The PDK used here is ASAP7 with modified .lib files: the timing, capacitance and power values were changed, while the .lef, .gds and wire RC files are unchanged. All results below are for the modified .lib, and differ from what the original PDK gives.

--- src/rtl/riscv_pkg.sv ---
// Shared RV32I load/store definitions: funct3 width codes, LSU state type and
// the sub-word store merge helper.
package riscv_pkg;

    localparam logic [2:0] F3_B  = 3'b000;
    localparam logic [2:0] F3_H  = 3'b001;
    localparam logic [2:0] F3_W  = 3'b010;
    localparam logic [2:0] F3_BU = 3'b100;
    localparam logic [2:0] F3_HU = 3'b101;

    typedef enum logic [0:0] {
        LSU_IDLE   = 1'b0,
        LSU_RMW_WR = 1'b1
    } lsu_state_t;

    // Replace the addressed byte/halfword lane of old_word with store data.
    function automatic logic [31:0] merge_store(
        input logic [31:0] old_word,
        input logic [31:0] store_data,
        input logic [2:0]  width,
        input logic [1:0]  offset
    );
        logic [31:0] merged;
        merged = old_word;
        case (width)
            F3_B: begin
                case (offset)
                    2'd0:    merged[7:0]   = store_data[7:0];
                    2'd1:    merged[15:8]  = store_data[7:0];
                    2'd2:    merged[23:16] = store_data[7:0];
                    2'd3:    merged[31:24] = store_data[7:0];
                    default: merged        = old_word;
                endcase
            end
            F3_H: begin
                if (offset[1]) begin
                    merged[31:16] = store_data[15:0];
                end else begin
                    merged[15:0] = store_data[15:0];
                end
            end
            default: merged = store_data;
        endcase
        return merged;
    endfunction

endpackage

--- src/rtl/lsu_load_align.sv ---
// Load path lane select: picks the byte/halfword lane of a memory word and
// sign- or zero-extends it according to funct3.
module lsu_load_align
    import riscv_pkg::*;
(
    input  logic [31:0] rdata_i,
    input  logic [2:0]  funct3_i,
    input  logic [1:0]  offset_i,
    output logic [31:0] data_o
);

    logic [7:0]  byte_s;
    logic [15:0] half_s;

    // Lane selection
    always_comb begin
        byte_s = 8'h00;
        case (offset_i)
            2'd0:    byte_s = rdata_i[7:0];
            2'd1:    byte_s = rdata_i[15:8];
            2'd2:    byte_s = rdata_i[23:16];
            2'd3:    byte_s = rdata_i[31:24];
            default: byte_s = 8'h00;
        endcase
        if (offset_i[1]) begin
            half_s = rdata_i[31:16];
        end else begin
            half_s = rdata_i[15:0];
        end
    end

    // Width and extension
    always_comb begin
        data_o = 32'h0000_0000;
        case (funct3_i)
            F3_B:    data_o = {{24{byte_s[7]}}, byte_s};
            F3_BU:   data_o = {24'h00_0000, byte_s};
            F3_H:    data_o = {{16{half_s[15]}}, half_s};
            F3_HU:   data_o = {16'h0000, half_s};
            F3_W:    data_o = rdata_i;
            default: data_o = 32'h0000_0000;
        endcase
    end

endmodule

--- src/rtl/load_store_unit.sv ---
// MEM-stage load/store unit for a word-addressed data memory; sub-word stores
// use a stalling read-modify-write. Optional build macro: MISALIGN_TRAP_EN.
module load_store_unit
    import riscv_pkg::*;
#(
    parameter int ADDR_W = 6
) (
    input  logic              clk,
    input  logic              rst_n,
    input  logic              req_valid,
    input  logic              req_read,
    input  logic              req_write,
    input  logic [2:0]        funct3,
    input  logic [31:0]       addr,
    input  logic [31:0]       wdata,
    output logic              mem_read,
    output logic              mem_write,
    output logic [ADDR_W-1:0] mem_addr,
    output logic [31:0]       mem_wdata,
    input  logic [31:0]       mem_rdata,
    output logic              stall,
    output logic [31:0]       load_data,
    output logic              load_valid,
    output logic              misalign
);

    lsu_state_t        state_q, state_d;
    logic [ADDR_W-1:0] rmw_addr_q, rmw_addr_d;
    logic [31:0]       rmw_data_q, rmw_data_d;
    logic [31:0]       load_data_q, load_data_d;
    logic              load_valid_q, load_valid_d;
    logic              misalign_q, misalign_d;

    logic              ld_f3_ok_s;
    logic              st_f3_ok_s;
    logic              ld_req_s;
    logic              st_req_s;
    logic              mis_s;
    logic              do_load_s;
    logic              do_sw_s;
    logic              do_sub_s;
    logic [ADDR_W-1:0] req_addr_s;
    logic [31:0]       align_data_s;
    logic [31:0]       merged_s;
    logic              unused_addr_s;

    // Bits above the memory window simply wrap.
    assign req_addr_s    = addr[ADDR_W+1:2];
    assign unused_addr_s = ^addr[31:ADDR_W+2];

    // Defined funct3 codes; stores only have the signed-width encodings
    always_comb begin
        ld_f3_ok_s = 1'b0;
        case (funct3)
            F3_B, F3_H, F3_W, F3_BU, F3_HU: ld_f3_ok_s = 1'b1;
            default:                        ld_f3_ok_s = 1'b0;
        endcase
    end

    assign st_f3_ok_s = ld_f3_ok_s & ~funct3[2];
    assign ld_req_s   = (state_q == LSU_IDLE) & req_valid & req_read & ~req_write & ld_f3_ok_s;
    assign st_req_s   = (state_q == LSU_IDLE) & req_valid & req_write & ~req_read & st_f3_ok_s;

`ifdef MISALIGN_TRAP_EN
    assign mis_s = (ld_req_s | st_req_s) &
                   (((funct3[1:0] == 2'b01) & addr[0]) |
                    ((funct3[1:0] == 2'b10) & (addr[1:0] != 2'b00)));
`else
    assign mis_s = 1'b0;
`endif

    assign do_load_s = ld_req_s & ~mis_s;
    assign do_sw_s   = st_req_s & ~mis_s & (funct3 == F3_W);
    assign do_sub_s  = st_req_s & ~mis_s & (funct3 != F3_W);
    assign merged_s  = merge_store(mem_rdata, wdata, funct3, addr[1:0]);

    lsu_load_align u_load_align (
        .rdata_i  (mem_rdata),
        .funct3_i (funct3),
        .offset_i (addr[1:0]),
        .data_o   (align_data_s)
    );

    // Memory-side controls; forced quiet while reset is asserted
    always_comb begin
        mem_read  = 1'b0;
        mem_write = 1'b0;
        mem_addr  = req_addr_s;
        mem_wdata = wdata;
        stall     = 1'b0;
        if (!rst_n) begin
            mem_read  = 1'b0;
            mem_write = 1'b0;
        end else if (state_q == LSU_RMW_WR) begin
            mem_write = 1'b1;
            mem_addr  = rmw_addr_q;
            mem_wdata = rmw_data_q;
        end else begin
            mem_read  = do_load_s | do_sub_s;
            mem_write = do_sw_s;
            stall     = do_sub_s;
        end
    end

    // Next-state and registered result logic
    always_comb begin
        state_d      = state_q;
        rmw_addr_d   = rmw_addr_q;
        rmw_data_d   = rmw_data_q;
        load_data_d  = load_data_q;
        load_valid_d = 1'b0;
        misalign_d   = 1'b0;
        case (state_q)
            LSU_IDLE: begin
                if (do_sub_s) begin
                    state_d    = LSU_RMW_WR;
                    rmw_addr_d = req_addr_s;
                    rmw_data_d = merged_s;
                end else if (do_load_s) begin
                    load_valid_d = 1'b1;
                    load_data_d  = align_data_s;
                end else begin
                    misalign_d = mis_s;
                end
            end
            LSU_RMW_WR: state_d = LSU_IDLE;
            default:    state_d = LSU_IDLE;
        endcase
    end

    // State registers
    always_ff @(posedge clk or negedge rst_n) begin
        if (!rst_n) begin
            state_q      <= LSU_IDLE;
            rmw_addr_q   <= '0;
            rmw_data_q   <= 32'h0000_0000;
            load_data_q  <= 32'h0000_0000;
            load_valid_q <= 1'b0;
            misalign_q   <= 1'b0;
        end else begin
            state_q      <= state_d;
            rmw_addr_q   <= rmw_addr_d;
            rmw_data_q   <= rmw_data_d;
            load_data_q  <= load_data_d;
            load_valid_q <= load_valid_d;
            misalign_q   <= misalign_d;
        end
    end

    assign load_data  = load_data_q;
    assign load_valid = load_valid_q;
    assign misalign   = misalign_q;

endmodule

--- config.mk ---
export PLATFORM = asap7
export DESIGN_NAME = load_store_unit
export DESIGN_NICKNAME = d
export VERILOG_FILES = /design/src/rtl/riscv_pkg.sv /design/src/rtl/lsu_load_align.sv /design/src/rtl/load_store_unit.sv
export SDC_FILE = /design/constraint.sdc
export NUM_CORES = 1
export LEC_CHECK = 0
export BC_NLDM_LIB_FILES = /design/modified/asap7sc7p5t_AO_RVT_FF_nldm_211120.lib /design/modified/asap7sc7p5t_INVBUF_RVT_FF_nldm_220122.lib /design/modified/asap7sc7p5t_OA_RVT_FF_nldm_211120.lib /design/modified/asap7sc7p5t_SIMPLE_RVT_FF_nldm_211120.lib /design/modified/asap7sc7p5t_SEQ_RVT_FF_nldm_220123.lib
export BUFFER_PORTS_ARGS = -buffer_cell BUFx2_ASAP7_75t_R
export CAP_MARGIN = 10
export CORE_ASPECT_RATIO = 1.5
export CORE_MARGIN = 1
export CORE_UTILIZATION = 54
export CORNER = BC
export DETAILED_ROUTE_END_ITERATION = 8
export HOLD_SLACK_MARGIN = 6.0
export PLACE_DENSITY = 0.83
export SKIP_LAST_GASP = 1
export SLEW_MARGIN = 20
export SYNTH_ARGS = -nofsm -noshare
export SYNTH_HDL_FRONTEND = slang
export SYNTH_HIERARCHICAL = 1
export SYNTH_MINIMUM_KEEP_SIZE = 0
export SYNTH_SLANG_ARGS = --single-unit
export TNS_END_PERCENT = 50
--- constraint.sdc ---
# times in ps, capacitances in fF
create_clock -name clk -period 317 [get_ports clk]
set_input_delay 63.4 -clock clk [delete_from_list [all_inputs] [get_ports clk]]
set_output_delay 63.4 -clock clk [all_outputs]
set_load 1 [all_outputs]
--- asap7_excerpts/config.mk ---
# Some lines of asap7/config.mk
# A value set with ?= is a default, which the design's own settings replace.
export DONT_USE_CELLS          = *x1p*_ASAP7* *xp*_ASAP7*
export DONT_USE_CELLS          += SDF* ICG*
export IO_PLACER_H             ?= M4
export IO_PLACER_V             ?= M5
export MIN_ROUTING_LAYER       ?= M2
export MIN_CLK_ROUTING_LAYER   ?= M4
export MAX_ROUTING_LAYER       ?= M7
--- asap7_excerpts/tech.lef ---
# Some lines of asap7/lef/asap7_tech_1x_201209.lef
LAYER M1
  TYPE ROUTING ;
  DIRECTION VERTICAL ;
  PITCH 0.036 ;
  WIDTH 0.018 ;
END M1
LAYER M2
  TYPE ROUTING ;
  DIRECTION HORIZONTAL ;
  WIDTH 0.018 ;
  PITCH 0.045 0.036 ;
END M2
LAYER M3
  TYPE ROUTING ;
  DIRECTION VERTICAL ;
  PITCH 0.036 ;
  WIDTH 0.018 ;
END M3
LAYER M4
  TYPE ROUTING ;
  DIRECTION HORIZONTAL ;
  PITCH 0.048 ;
  WIDTH 0.024 ;
END M4
LAYER M5
  TYPE ROUTING ;
  DIRECTION VERTICAL ;
  PITCH 0.048 ;
  WIDTH 0.024 ;
END M5
LAYER M6
  TYPE ROUTING ;
  DIRECTION HORIZONTAL ;
  PITCH 0.064 ;
  WIDTH 0.032 ;
END M6
LAYER M7
  TYPE ROUTING ;
  DIRECTION VERTICAL ;
  PITCH 0.064 ;
  WIDTH 0.032 ;
  TYPE ROUTING ;
  DIRECTION VERTICAL ;
END M7
# Some lines of asap7/lef/asap7sc7p5t_28_R_1x_220121a.lef
SITE asap7sc7p5t
  CLASS CORE ;
  SIZE 0.054 BY 0.270 ;
END asap7sc7p5t
--- asap7_excerpts/setRC.tcl ---
# Some lines of asap7/setRC.tcl
# Resistance in kohm and capacitance in fF, per um of wire. Final timing uses extracted values instead.
set_layer_rc -layer M2 -resistance 4.62311E-02 -capacitance 1.84542E-01
set_layer_rc -layer M3 -resistance 3.63251E-02 -capacitance 1.53955E-01
set_layer_rc -layer M4 -resistance 2.03083E-02 -capacitance 1.89434E-01
set_layer_rc -layer M5 -resistance 1.93005E-02 -capacitance 1.71593E-01
set_layer_rc -layer M6 -resistance 1.18619E-02 -capacitance 1.76146E-01
set_layer_rc -layer M7 -resistance 1.25311E-02 -capacitance 1.47030E-01
set_wire_rc -signal -resistance 3.23151E-02 -capacitance 1.73323E-01
set_wire_rc -clock -resistance 5.13971E-02 -capacitance 1.44549E-01
--- asap7_excerpts/modified/cells.lib ---
/* modified .lib (not the original values) */
/* An excerpt, not the whole library; the values are the modified ones that the flow read. It holds,
   for a selection of cell families, the type with the most instances after synthesis of the first
   run. It also covers part of the worst setup path after layout of the first run. Some of that
   path's arcs have their delay table, with only the index points near the path's slews and loads.
   The other tables are samples, cut to their first index points. All files have the units and
   conditions of the first. Other cells, attributes and tables are omitted. */
/* /design/modified/asap7sc7p5t_AO_RVT_FF_nldm_211120.lib (modified) */
library (asap7sc7p5t_AO_RVT_FF_nldm_211120) {
  delay_model : table_lookup;
  capacitive_load_unit (1,ff);
  leakage_power_unit : "1pW";
  time_unit : "1ps";
  voltage_unit : "1V";
  input_threshold_pct_fall : 50;
  input_threshold_pct_rise : 50;
  nom_voltage : 0.77;
  output_threshold_pct_fall : 50;
  output_threshold_pct_rise : 50;
  slew_lower_threshold_pct_fall : 10;
  slew_lower_threshold_pct_rise : 10;
  slew_upper_threshold_pct_fall : 90;
  slew_upper_threshold_pct_rise : 90;
  lu_table_template (delay_template_7x7_x1) {
    variable_1 : input_net_transition;
    variable_2 : total_output_net_capacitance;
  }
  power_lut_template (power_template_7x7_x1) {
    variable_1 : input_transition_time;
    variable_2 : total_output_net_capacitance;
  }
  cell (AO21x1_ASAP7_75t_R) {
    area : 0.08748;
    leakage_power () {
      value : 159.109;
    }
    pin (Y) {
      direction : output;
      function : "(A1 * A2) + (B)";
      timing () {
        related_pin : "A1";
        timing_sense : positive_unate;
        timing_type : combinational;
        cell_rise (delay_template_7x7_x1) {
          index_1 ("5, 10");
          index_2 ("0.72, 1.44");
          values ( \
            "14.8897, 17.6365", \
            "15.9499, 18.7012" \
          );
        }
      }
      internal_power () {
        related_pin : "B";
        when : "(!A1 * !A2)";
        rise_power (power_template_7x7_x1) {
          index_1 ("5, 10, 20");
          index_2 ("0.72, 1.44");
          values ( \
            "0.0685097, 0.0717327", \
            "0.0652201, 0.0678722", \
            "0.063294, 0.0656981" \
          );
        }
      }
    }
    pin (A1) {
      direction : input;
      capacitance : 0.694409;
      rise_capacitance : 0.694409;
      fall_capacitance : 0.684989;
    }
    pin (A2) {
      direction : input;
      capacitance : 0.710274;
      rise_capacitance : 0.710274;
      fall_capacitance : 0.710081;
    }
    pin (B) {
      direction : input;
      capacitance : 0.710599;
      rise_capacitance : 0.702036;
      fall_capacitance : 0.710599;
    }
  }
}
/* /design/modified/asap7sc7p5t_INVBUF_RVT_FF_nldm_220122.lib (modified) */
library (asap7sc7p5t_INVBUF_RVT_FF_nldm_211120) {
  lu_table_template (delay_template_7x7_x1) {
    variable_1 : input_net_transition;
    variable_2 : total_output_net_capacitance;
  }
  cell (BUFx2_ASAP7_75t_R) {
    area : 0.0729;
    leakage_power () {
      value : 218.316;
    }
    pin (Y) {
      direction : output;
      function : "A";
    }
    pin (A) {
      direction : input;
      capacitance : 0.623205;
      rise_capacitance : 0.623205;
      fall_capacitance : 0.622842;
    }
  }
  cell (BUFx3_ASAP7_75t_R) {
    area : 0.08748;
    pin (Y) {
      direction : output;
      function : "A";
      timing () {
        related_pin : "A";
        timing_sense : positive_unate;
        timing_type : combinational;
        cell_rise (delay_template_7x7_x1) {
          index_1 ("10, 20, 40");
          index_2 ("1.44, 2.88");
          values ( \
            "18.1164, 20.3931", \
            "21.8392, 24.1431", \
            "26.7679, 29.1573" \
          );
        }
      }
    }
    pin (A) {
      direction : input;
      capacitance : 0.748994;
      rise_capacitance : 0.748835;
      fall_capacitance : 0.748994;
    }
  }
  cell (INVx1_ASAP7_75t_R) {
    area : 0.04374;
    leakage_power () {
      value : 83.8236;
    }
    pin (Y) {
      direction : output;
      function : "!A";
    }
    pin (A) {
      direction : input;
      capacitance : 0.642693;
      rise_capacitance : 0.642657;
      fall_capacitance : 0.642693;
    }
  }
  cell (INVx2_ASAP7_75t_R) {
    area : 0.05832;
    pin (Y) {
      direction : output;
      function : "!A";
      timing () {
        related_pin : "A";
        timing_sense : negative_unate;
        timing_type : combinational;
        cell_rise (delay_template_7x7_x1) {
          index_1 ("10, 20, 40, 80");
          index_2 ("1.44, 2.88, 5.76");
          values ( \
            "5.77525, 7.84693, 11.344", \
            "7.59823, 10.3619, 14.5718", \
            "10.0998, 13.755, 19.4673", \
            "13.5631, 18.5511, 26.1585" \
          );
        }
      }
    }
    pin (A) {
      direction : input;
      capacitance : 1.24122;
      rise_capacitance : 1.24032;
      fall_capacitance : 1.24122;
    }
  }
}
/* /design/modified/asap7sc7p5t_OA_RVT_FF_nldm_211120.lib (modified) */
library (asap7sc7p5t_OA_RVT_FF_nldm_211120) {
  lu_table_template (delay_template_7x7_x1) {
    variable_1 : input_net_transition;
    variable_2 : total_output_net_capacitance;
  }
  power_lut_template (power_template_7x7_x1) {
    variable_1 : input_transition_time;
    variable_2 : total_output_net_capacitance;
  }
  cell (OA21x2_ASAP7_75t_R) {
    area : 0.10206;
    leakage_power () {
      value : 194.165;
    }
    pin (Y) {
      direction : output;
      function : "(A1 * B) + (A2 * B)";
      timing () {
        related_pin : "A1";
        timing_sense : positive_unate;
        timing_type : combinational;
        cell_rise (delay_template_7x7_x1) {
          index_1 ("5, 10, 20");
          index_2 ("1.44, 2.88");
          values ( \
            "20.8297, 24.2", \
            "22.7761, 26.1471", \
            "26.5077, 29.844" \
          );
        }
      }
      internal_power () {
        related_pin : "B";
        when : "(!A1 * A2)";
        rise_power (power_template_7x7_x1) {
          index_1 ("5, 10");
          index_2 ("1.44, 2.88");
          values ( \
            "0.145926, 0.152679", \
            "0.141961, 0.148266" \
          );
        }
      }
    }
    pin (A1) {
      direction : input;
      capacitance : 0.834782;
      rise_capacitance : 0.823662;
      fall_capacitance : 0.834782;
    }
    pin (A2) {
      direction : input;
      capacitance : 0.875462;
      rise_capacitance : 0.875462;
      fall_capacitance : 0.875368;
    }
    pin (B) {
      direction : input;
      capacitance : 0.859033;
      rise_capacitance : 0.859033;
      fall_capacitance : 0.84949;
    }
  }
}
/* /design/modified/asap7sc7p5t_SIMPLE_RVT_FF_nldm_211120.lib (modified) */
library (asap7sc7p5t_SIMPLE_RVT_FF_nldm_250407) {
  lu_table_template (delay_template_7x7) {
    variable_1 : input_net_transition;
    variable_2 : total_output_net_capacitance;
  }
  cell (AND2x2_ASAP7_75t_R) {
    area : 0.08748;
    cell_leakage_power : 175.468;
    leakage_power () {
      value : 175.468;
    }
    pin (Y) {
      direction : output;
      function : "(A * B)";
      timing () {
        related_pin : "A";
        timing_sense : positive_unate;
        timing_type : combinational;
        cell_rise (delay_template_7x7) {
          index_1 ("5, 10, 20");
          index_2 ("1.44, 2.88");
          values ( \
            "15.3928, 18.0285", \
            "16.4202, 19.0534", \
            "18.2538, 20.901" \
          );
        }
      }
    }
    pin (A) {
      direction : input;
      capacitance : 0.644701;
      rise_capacitance : 0.644701;
      fall_capacitance : 0.631829;
    }
    pin (B) {
      direction : input;
      capacitance : 0.657793;
      rise_capacitance : 0.656798;
      fall_capacitance : 0.657793;
    }
  }
  cell (NAND2x1_ASAP7_75t_R) {
    area : 0.08748;
    cell_leakage_power : 193.51;
    leakage_power () {
      value : 193.51;
    }
    pin (Y) {
      direction : output;
      function : "(!A) + (!B)";
      timing () {
        related_pin : "B";
        timing_sense : negative_unate;
        timing_type : combinational;
        cell_fall (delay_template_7x7) {
          index_1 ("10, 20, 40");
          index_2 ("1.44, 2.88, 5.76");
          values ( \
            "7.08123, 9.73843, 14.8851", \
            "8.76363, 12.1649, 17.5783", \
            "10.8046, 15.3036, 22.3244" \
          );
        }
      }
    }
    pin (A) {
      direction : input;
      capacitance : 1.26241;
      rise_capacitance : 1.26241;
      fall_capacitance : 1.22301;
    }
    pin (B) {
      direction : input;
      capacitance : 1.26424;
      rise_capacitance : 1.26236;
      fall_capacitance : 1.26424;
    }
  }
  cell (NOR2x1_ASAP7_75t_R) {
    area : 0.08748;
    cell_leakage_power : 79.8188;
    leakage_power () {
      value : 79.8188;
    }
    pin (Y) {
      direction : output;
      function : "(!A * !B)";
      timing () {
        related_pin : "A";
        timing_sense : negative_unate;
        timing_type : combinational;
        cell_rise (delay_template_7x7) {
          index_1 ("5, 10, 20");
          index_2 ("0.72, 1.44");
          values ( \
            "10.5712, 13.5144", \
            "12.47, 15.5072", \
            "14.9163, 18.5374" \
          );
        }
      }
    }
    pin (A) {
      direction : input;
      capacitance : 1.11123;
      rise_capacitance : 1.07381;
      fall_capacitance : 1.11123;
    }
    pin (B) {
      direction : input;
      capacitance : 1.12627;
      rise_capacitance : 1.12627;
      fall_capacitance : 1.12427;
    }
  }
  cell (OR3x2_ASAP7_75t_R) {
    area : 0.10206;
    cell_leakage_power : 192.387;
    leakage_power () {
      value : 192.387;
    }
    pin (Y) {
      direction : output;
      function : "(A) + (B) + (C)";
    }
    pin (A) {
      direction : input;
      capacitance : 0.700391;
      rise_capacitance : 0.700391;
      fall_capacitance : 0.699284;
    }
    pin (B) {
      direction : input;
      capacitance : 0.656053;
      rise_capacitance : 0.643382;
      fall_capacitance : 0.656053;
    }
    pin (C) {
      direction : input;
      capacitance : 0.688447;
      rise_capacitance : 0.674494;
      fall_capacitance : 0.688447;
    }
  }
  cell (OR5x2_ASAP7_75t_R) {
    area : 0.13122;
    pin (Y) {
      direction : output;
      function : "(A) + (B) + (C) + (D) + (E)";
      timing () {
        related_pin : "A";
        timing_sense : positive_unate;
        timing_type : combinational;
        cell_fall (delay_template_7x7) {
          index_1 ("5, 10, 20, 40");
          index_2 ("1.44, 2.88");
          values ( \
            "48.8563, 54.3044", \
            "50.426, 55.8693", \
            "54.1126, 59.5597", \
            "62.3694, 67.7709" \
          );
        }
      }
    }
    pin (A) {
      direction : input;
      capacitance : 0.606971;
      rise_capacitance : 0.606971;
      fall_capacitance : 0.605365;
    }
    pin (B) {
      direction : input;
      capacitance : 0.559121;
      rise_capacitance : 0.546958;
      fall_capacitance : 0.559121;
    }
    pin (C) {
      direction : input;
      capacitance : 0.556993;
      rise_capacitance : 0.544091;
      fall_capacitance : 0.556993;
    }
    pin (D) {
      direction : input;
      capacitance : 0.55686;
      rise_capacitance : 0.543157;
      fall_capacitance : 0.55686;
    }
    pin (E) {
      direction : input;
      capacitance : 0.601771;
      rise_capacitance : 0.58728;
      fall_capacitance : 0.601771;
    }
  }
  cell (TIEHIx1_ASAP7_75t_R) {
    area : 0.04374;
    cell_leakage_power : 1.72969;
    leakage_power () {
      value : 1.72969;
    }
    pin (H) {
      direction : output;
      function : "1";
    }
  }
}
/* /design/modified/asap7sc7p5t_SEQ_RVT_FF_nldm_220123.lib (modified) */
library (asap7sc7p5t_SEQ_RVT_FF_nldm_220123) {
  lu_table_template (delay_template_7x7) {
    variable_1 : input_net_transition;
    variable_2 : total_output_net_capacitance;
  }
  power_lut_template (passive_power_template_7x1) {
    variable_1 : input_transition_time;
  }
  cell (DFFASRHQNx1_ASAP7_75t_R) {
    area : 0.37908;
    leakage_power () {
      value : 255.499;
    }
    pin (QN) {
      direction : output;
      function : "IQN";
      timing () {
        related_pin : "CLK";
        timing_sense : non_unate;
        timing_type : rising_edge;
        cell_rise (delay_template_7x7) {
          index_1 ("20, 40");
          index_2 ("0.72, 1.44, 2.88");
          values ( \
            "62.1619, 67.5109, 76.3171", \
            "68.112, 73.4402, 82.2488" \
          );
        }
      }
    }
    pin (CLK) {
      direction : input;
      capacitance : 0.543404;
      rise_capacitance : 0.543404;
      fall_capacitance : 0.543195;
      internal_power () {
        when : "(!D * !RESETN * !SETN * !QN)";
        rise_power (passive_power_template_7x1) {
          index_1 ("5, 10");
          values ( \
            "0.21408, 0.210982" \
          );
        }
      }
    }
    pin (D) {
      direction : input;
      capacitance : 0.673303;
      rise_capacitance : 0.673303;
      fall_capacitance : 0.670152;
    }
    pin (RESETN) {
      direction : input;
      capacitance : 0.867142;
      rise_capacitance : 0.867142;
      fall_capacitance : 0.864327;
    }
    pin (SETN) {
      direction : input;
      capacitance : 1.25762;
      rise_capacitance : 1.25508;
      fall_capacitance : 1.25762;
    }
    ff (IQN,IQNN) {
      clear : "!SETN";
      clocked_on : "CLK";
      next_state : "!D";
      preset : "!RESETN";
    }
  }
}
Results with the modified .lib:
== Use of the excerpt's cells after synthesis of the first run ==
Instances and area
  AO21x1: number 156, area of all instances 13.647 um2
  NOR2x1: number 76, area of all instances 6.648 um2
  OA21x2: number 74, area of all instances 7.552 um2
  DFFASRHQNx1: number 72, area of all instances 27.294 um2
  AND2x2: number 61, area of all instances 5.336 um2
  INVx1: number 44, area of all instances 1.925 um2
  BUFx2: number 38, area of all instances 2.770 um2
  NAND2x1: number 36, area of all instances 3.149 um2
  OR3x2: number 12, area of all instances 1.225 um2
  BUFx3: number 9, area of all instances 0.787 um2
  INVx2: number 1, area of all instances 0.058 um2
  TIEHIx1: number 1, area of all instances 0.044 um2
  types not in the excerpt (18): number 93, area of all instances 11.022 um2
  all cells: number 673, area of all instances 81.458 um2

== Cell delays on the worst setup path of the routed design of the first run ==
With extracted wires. A load is pins plus wire; the timer also models wire resistance, so a delay can differ from the table's value at that load.
Start of the path
  kind: register -> output
  clock arrival at the launching flip-flop: 68.8 ps
Arcs
  DFFASRHQNx1: pins CLK->QN, edges rise->rise, input wire delay 0.0 ps, input slew 27.7 ps, fanout 2, load capacitance 2.08 fF, arc delay 73.6 ps, arrival at the output 142.5 ps
  BUFx3: pins A->Y, edges rise->rise, input wire delay 0.1 ps, input slew 34.2 ps, fanout 2, load capacitance 2.67 fF, arc delay 27.3 ps, arrival at the output 169.9 ps
  NAND2x1: pins B->Y, edges rise->fall, input wire delay 0.2 ps, input slew 13.1 ps, fanout 2, load capacitance 1.55 fF, arc delay 7.8 ps, arrival at the output 177.9 ps
  OR5x2: pins A->Y, edges fall->fall, input wire delay 0.2 ps, input slew 10.1 ps, fanout 2, load capacitance 2.47 fF, arc delay 54.2 ps, arrival at the output 232.2 ps
  INVx2: pins A->Y, edges fall->rise, input wire delay 0.3 ps, input slew 25.5 ps, fanout 4, load capacitance 3.63 fF, arc delay 12.3 ps, arrival at the output 244.8 ps
  OA21x2: pins A1->Y, edges rise->rise, input wire delay 0.6 ps, input slew 16.2 ps, fanout 1, load capacitance 0.92 fF, arc delay 23.8 ps, arrival at the output 269.2 ps
  BUFx3: pins A->Y, edges rise->rise, input wire delay 0.1 ps, input slew 10.7 ps, fanout 1, load capacitance 1.14 fF, arc delay 17.9 ps, arrival at the output 287.2 ps
End of the path
  data arrival time: 287.3 ps
  data required time: 253.6 ps
  path slack: -33.7 ps

Results with the modified .lib:
==> out/qor.txt, run 1 <==
Status: complete, but fails checks
Violations in the final reports: negative setup slack
Most common cell in the synthesized netlist: AO21x1
Post-synthesis cell type with the largest combined area: DFFASRHQNx1
Initial cell density of the core: 0.549
Fraction of synthesis flops using an asynchronous set or reset pin: 1.00
1st-pass router iterations: 5
Synth cell count leaders: AO21x1 (156), NOR2x1 (76), OA21x2 (74)
Root buffer cell: BUFx4
Pwr/cell area: 9820 nW/µm²
Proportion of power drawn by combinational gates: 0.354
Critical path's slowest cell: DFFASRHQNx1
Leakage power of the design: 124 nW
Worst setup skew after layout: 4.55 ps
Max Clock Freq: 2850 MHz
Count of cell types in the netlist: 30
Core outline area: 148 µm²
Minimum period implied by the final worst setup slack: 351 ps
Vias: 7286
Overall overflow remaining after global route: 0
Final worst slack: -33.7 ps
Average wire per standard cell: 2.18 µm
Setup repair after global routing missed its margin: true
Overall die height: 17.0 µm
Critical register-to-register path startpoint: state_q
Arrival @ worst endpoint: 287 ps
PortBufs: 153
Clock-pin slew on the worst setup and hold paths: 28 ps
Buf/Inv on CP: 3
Most Frequent Cell on Critical Path: BUFx3
Number of global-route vias before repair: 6571
Net switching power: 0.000421 W
Number of instances in the synthesized netlist: 673
Mean instance size in the synthesized netlist: 0.121 µm²
Via count normalized by instance count: 7.18
Worst Path Required: 254 ps
Share of layout cells above drive strength 1: 0.462
TritonCTS clock tree: built
Capturing element type of the critical path: output port
Total CTS buffers: 9
Power share of the clock group: 0.326
Internal power summed over all cells: 0.000615 W
Source of the worst hold timing path: addr[5]
Cell family with most CP delay: flip-flops
Routed wire length: 2220 µm
Type of element launching the critical path: flip-flop
Remaining max-slew budget at the tightest pin: 0.646
Count of cells along the worst register-to-register path: 8
TritonCTS sink count: 72
Synth Flop Type: DFFASRHQNx1
Layout Utilization: 0.712
Clock Latency Late Sink: 69 ps
Actual transition at the worst max-transition pin: 113 ps
Synth area leaders: DFFASRHQNx1 (34%), AO21x1 (17%), OA21x2 (9.3%), NOR2x1 (8.2%), AND2x2 (6.6%)
Filler instances: 777
Total die area: 205 µm²
Antenna diode count: 0
DRT iter0 DRCs: 203
Chain of cells forming the critical path: BUFx3 > NAND2x1 > OR5x2 > INVx2 > OA21x2 > BUFx3
Maximum level of the CTS H-tree: 3
Portion of the clock cycle consumed by the worst path in the final layout: 1.11
Area occupied by multi-input gates: 49.4 µm²
Post-route DRC violation count: 0
Die X: 12.0 µm
Share of total power consumed by net switching: 0.406
Yosys warning total: 33
Worst flop-to-flop path endpoint: rmw_data_q[22]
Sequential-to-total area share from yosys stat: 0.335
Net total in the final layout: 1004
Number of primary I/O pins: 179
End point of the most critical hold path: rmw_addr_q[3]
Worst min path class: input pin to flip-flop
Critical path fanouts, max: 4
Total half-perimeter wirelength after legalization and detailed placement: 1640 µm
Final antenna-violating net count: 0
Hold Path Depth: 2
Maximum VDD drop: 3910 µV
Max-slew violations: 0
Area added between synthesis and finish: 29.6%
Flip-flop and latch count after synthesis: 72
Wire length of the first global-routing pass: 3390 µm
Site Rows: 55
Setup slack on the worst flop-to-flop path: -13 ps
Part of the total power dissipated in sequential elements: 0.320
Register Area: 27.3 µm²
Post-synthesis instance area: 81.5 µm²
Gr usage total: 0.128
# Max-Cap Violations: 0
Final hold violation count: 0
Area share of the largest cell type after synthesis: 0.335
Placement-stage worst setup slack: 21.2 ps
CP max stage delay: 74 ps
Start-to-end type of the worst setup path: flip-flop to output port
Worst-case clock buffer depth: 2
Final weighted congestion in routability-driven placement: 0.592
Final design instance area without fill: 106 µm²
Dpl cell area: 97.4 µm²
Largest net degree at the start of global routing: 57
Setup violators final: 58
## worst max-delay path by stage
stage	startpoint	end	depth (start not counted)
floorplan	state_q	mem_read	6
detailed placement	addr[1]	load_data[20]	7
finish	state_q	mem_read	6
global placement	addr[1]	rmw_data_q[30]	6
CTS	state_q	mem_read	6
global route	state_q	mem_read	6
## area by class of cell
| cell class | instances | area share |
|---|---|---|
| multi-input cells | 498 | 0.468 |
| flip-flops and latches | 72 | 0.258 |
| repair buffers | 200 | 0.167 |
| well taps | 110 | 0.0304 |
| tie cells | 73 | 0.0302 |
| clock buffers | 14 | 0.0217 |
| inverters | 46 | 0.0197 |
| clock inverters | 2 | 0.00414 |
## power groups by stage
stage,sequential [W],clock [W],combinational (W)
floorplan,0.000314,0,0.000234
global placement,0.000320,0,0.000347
detailed placement,0.000322,0,0.000352
CTS,0.000324,0.000339,0.000360
global route,0.000336,0.000349,0.000384
finish,0.000332,0.000338,0.000367
## routing by layer
layer  global-route usage  up-vias  wire length, µm
M5                 0.0425        2              106
M7                      0        -                0
M6                      0        0                0
M1                      -     2682                -
M3                  0.270      670             1130
M2                  0.280     3830              678
M4                 0.0338      102              301
## placed cells by master (no fill, tap or decap), types with 2 or more instances in the layout
cell         count
BUFx16f          3
NOR2x2          34
AO211x2          2
INVx1           43
AND3x1          27
BUFx12f          6
INVx4            2
NOR2x1          42
OA211x2          9
AO221x1         11
NAND2x1         35
OA21x2          74
AO21x1         156
AO22x1          20
DFFASRHQNx1     72
INVx2            2
OR3x1            5
BUFx6f           9
OR3x2           12
TIEHIx1         72
AND2x2          61
NAND2x2          2
BUFx3           63
BUFx2          120
BUFx4           10
## sequential cells by signal (all words and copies together), names as in the netlist
name / cells
load_data: 32
state_q: 1
rmw_addr_q: 6
rmw_data_q: 32
load_valid: 1
## per-stage QoR
step	hold slack, ps	std cells	power, W	TNS (ps)
after floorplan	37.9	744	0.000548	0
after global placement	68.7	979	0.000666	0
after detailed placement	69.0	979	0.000674	0
after CTS	6.07	1009	0.00102	-703
after global routing	4.45	1015	0.00107	-1162
final	7.38	1015	0.00104	-801
## cell families (layout without fill, tap and decap cells)
| group | count (synthesis) | count (layout) | share of synthesized area |
|---|---|---|---|
| other cells | 2 | 73 | 0.00107 |
| compound gates | 273 | 273 | 0.332 |
| flops | 72 | 72 | 0.335 |
| simple gates | 224 | 225 | 0.245 |
| buf+inv | 102 | 262 | 0.0866 |
## timing repair
item,CTS,global route
hold buffers,0,4
gates resized for setup,53,41
hold endpoints to repair,0,4
cloned,8,0
setup buffers,6,2
pin swaps,6,4
setup endpoints to repair,41,41
## worst reg2reg max path, stage delays in order (launching register included)
cell	delay, ps
DFFASRHQNx1	74
BUFx3	27
NAND2x1	8
OR5x2	54
BUFx3	24
BUFx3	20
BUFx6f	35
NAND2x1	44
OA21x2	24
Note: power is estimated with default switching activity, not from simulation.
==> run 2: changes to the inputs <==
Settings changed: PLACE_DENSITY 0.83 to default, PLACE_DENSITY_LB_ADDON from default to 0.15.
Results with the modified .lib:
==> run 2 against run 1 <==
The run still ends with negative setup slack unresolved. Critical path depth unchanged. Maximum frequency up 0.24%. Die area unchanged. Critical path type unchanged. Largest power group unchanged. First-iteration DRC count up 11%. Wire length down 1.4%.
==> out/qor.txt, run 2 (synthesis gave the netlist of run 1 again) <==
# Max-Cap Violations: 0
Final design instance area without fill: 101 µm²
Critical register-to-register path startpoint: state_q
Part of the total power dissipated in sequential elements: 0.346
Most Frequent Cell on Critical Path: BUFx3
Overall die height: 17.0 µm
Cell count after placement: 980
Routed wire length: 2180 µm
Minimum period implied by the final worst setup slack: 350 ps
Largest net degree at the start of global routing: 58
Maximum level of the CTS H-tree: 3
Setup violators final: 42
Portion of the clock cycle consumed by the worst path in the final layout: 1.10
Chain of cells forming the critical path: BUFx3 > NAND2x1 > OR5x2 > INVx2 > OA21x2 > BUFx3
TritonCTS sink count: 72
Worst min path class: input pin to asynchronous set/reset pin
Final weighted congestion in routability-driven placement: 0.642
Wire length of the first global-routing pass: 3300 µm
Site Rows: 55
Final antenna-violating net count: 0
Leading cell types in the layout, fill and taps excluded: AO21x1 (156), BUFx2 (156), NOR2x1 (76)
Total die area: 205 µm²
Proportion of power drawn by combinational gates: 0.390
Actual transition at the worst max-transition pin: 113 ps
Violations in the final reports: negative setup slack
Status: complete, but fails checks
Type of element launching the critical path: flip-flop
Power share of the clock group: 0.264
Filler instances: 852
Area added between synthesis and finish: 24.5%
Average wire per standard cell: 2.16 µm
Total half-perimeter wirelength after legalization and detailed placement: 1650 µm
CP max stage delay: 69 ps
Overall overflow remaining after global route: 0
Share of layout cells above drive strength 1: 0.422
Clock-pin slew on the worst setup and hold paths: 26 ps
Arrival @ worst endpoint: 286 ps
PortBufs: 153
Antenna diode count: 0
Remaining max-slew budget at the tightest pin: 0.647
Initial cell density of the core: 0.549
Start-to-end type of the worst setup path: flip-flop to output port
TritonCTS clock tree: built
Post-route insts no fill: 1013
Pwr/cell area: 9030 nW/µm²
Via count normalized by instance count: 7.11
Count of cells along the worst register-to-register path: 8
Global-route M2 utilization: 0.263
1st-pass router iterations: 4
M3 track utilization from global routing: 0.268
DRT iter0 DRCs: 225
Internal power summed over all cells: 0.000518 W
Setup slack on the worst flop-to-flop path: -0.04 ps
Number of primary I/O pins: 179
Worst setup skew after layout: 2.54 ps
Setup repair after global routing missed its margin: true
Clock Latency Late Sink: 67 ps
Max Clock Freq: 2860 MHz
Capturing element type of the critical path: output port
Dpl cell area: 97.7 µm²
Most used routing layer: M3
Final hold violation count: 0
Post-route DRC violation count: 0
Leakage power of the design: 114 nW
Final worst slack: -32.8 ps
Gr usage total: 0.126
Net total in the final layout: 1003
M4 Resource Use GR: 0.0339
Net switching power: 0.000397 W
Core outline area: 148 µm²
Total CTS buffers: 9
Max-slew violations: 0
Maximum VDD drop: 4910 µV
Worst-case clock buffer depth: 2
Vias: 7204
Worst Path Required: 254 ps
Share of total power consumed by net switching: 0.434
Die X: 12.0 µm
Critical path fanouts, max: 4
Worst flop-to-flop path endpoint: rmw_data_q[12]
Root buffer cell: BUFx4
Number of global-route vias before repair: 6549
Critical path's slowest cell: DFFASRHQNx1
-- run 2: cell types whose count changed in the layout (fill, tap and decap cells not counted), moves of 2 or more --
| cell | delta |
|---|---|
| NOR2x2 | -34 |
| BUFx3 | -35 |
| INVx5 | +2 |
| BUFx12f | -3 |
| NOR2x1 | +34 |
| BUFx16f | -3 |
| BUFx2 | +36 |
-- run 2: worst max path at each step --
| stage | startpoint | end | slack [ps] |
|---|---|---|---|
| detailed placement | state_q | mem_wdata[27] | 19 |
| CTS | state_q | mem_read | -33 |
| global placement | funct3[1] | mem_read | 20 |
| finish | state_q | mem_read | -33 |
| global route | state_q | mem_read | -40 |
| floorplan | state_q | mem_read | 30 |
-- run 2: final cells by class --
| type | count | area (µm²) | share of cell area |
|---|---|---|---|
| clock buffer | 11 | 1.22 | 0.0121 |
| clock inverter | 4 | 0.379 | 0.00374 |
| inverter | 46 | 2.07 | 0.0204 |
| multi-input combinational | 498 | 47.4 | 0.468 |
| sequential | 72 | 27.3 | 0.269 |
| tap | 110 | 3.21 | 0.0316 |
| tie | 73 | 3.19 | 0.0315 |
| timing repair buffer | 199 | 16.6 | 0.164 |
-- run 2: metrics by stage --
stage / total power (W) / hold WS [ps] / utilization / setup TNS [ps] / setup slack, ps
floorplan: 0.000548 / 37.9 / - / 0 / 29.8
global placement: 0.000668 / 68.9 / 0.658 / 0 / 19.8
detailed placement: 0.000673 / 69.2 / 0.658 / 0 / 18.6
CTS: 0.000913 / 6.36 / 0.677 / -901 / -33.1
global route: 0.000948 / 17.7 / 0.683 / -1230 / -39.7
finish: 0.000916 / 19.8 / 0.683 / -904 / -32.8
-- run 2: worst max-delay path: cells and delay by family (launching register included) --
family | cells | cell delay, ps
AND/OR/NAND/NOR | 2 | 71
flip-flops | 1 | 69
buffers and inverters | 3 | 55
AO/OA/AOI/OAI | 1 | 24
-- run 2: power by group through the flow --
stage	clock, W	sequential (W)	combinational (W)
after floorplan	0	0.000314	0.000234
after global placement	0	0.000320	0.000348
after detailed placement	0	0.000322	0.000351
after CTS	0.000243	0.000317	0.000354
after global routing	0.000253	0.000321	0.000373
final	0.000242	0.000317	0.000357
-- run 2: what timing repair did --
item / CTS / global route
gates cloned: 3 / 2
endpoints found under the setup margin: 40 / 41
setup buffers: 5 / 2
resized for setup: 7 / 6
hold buffers: 1 / 5
pin swaps: 3 / 3
hold endpoints to repair: 1 / 5
-- run 2: routing by layer --
layer,wire length (µm),vias up
M3,1110,613
M1,-,2679
M5,128,2
M4,279,124
M6,0,0
M7,0,-
M2,664,3786
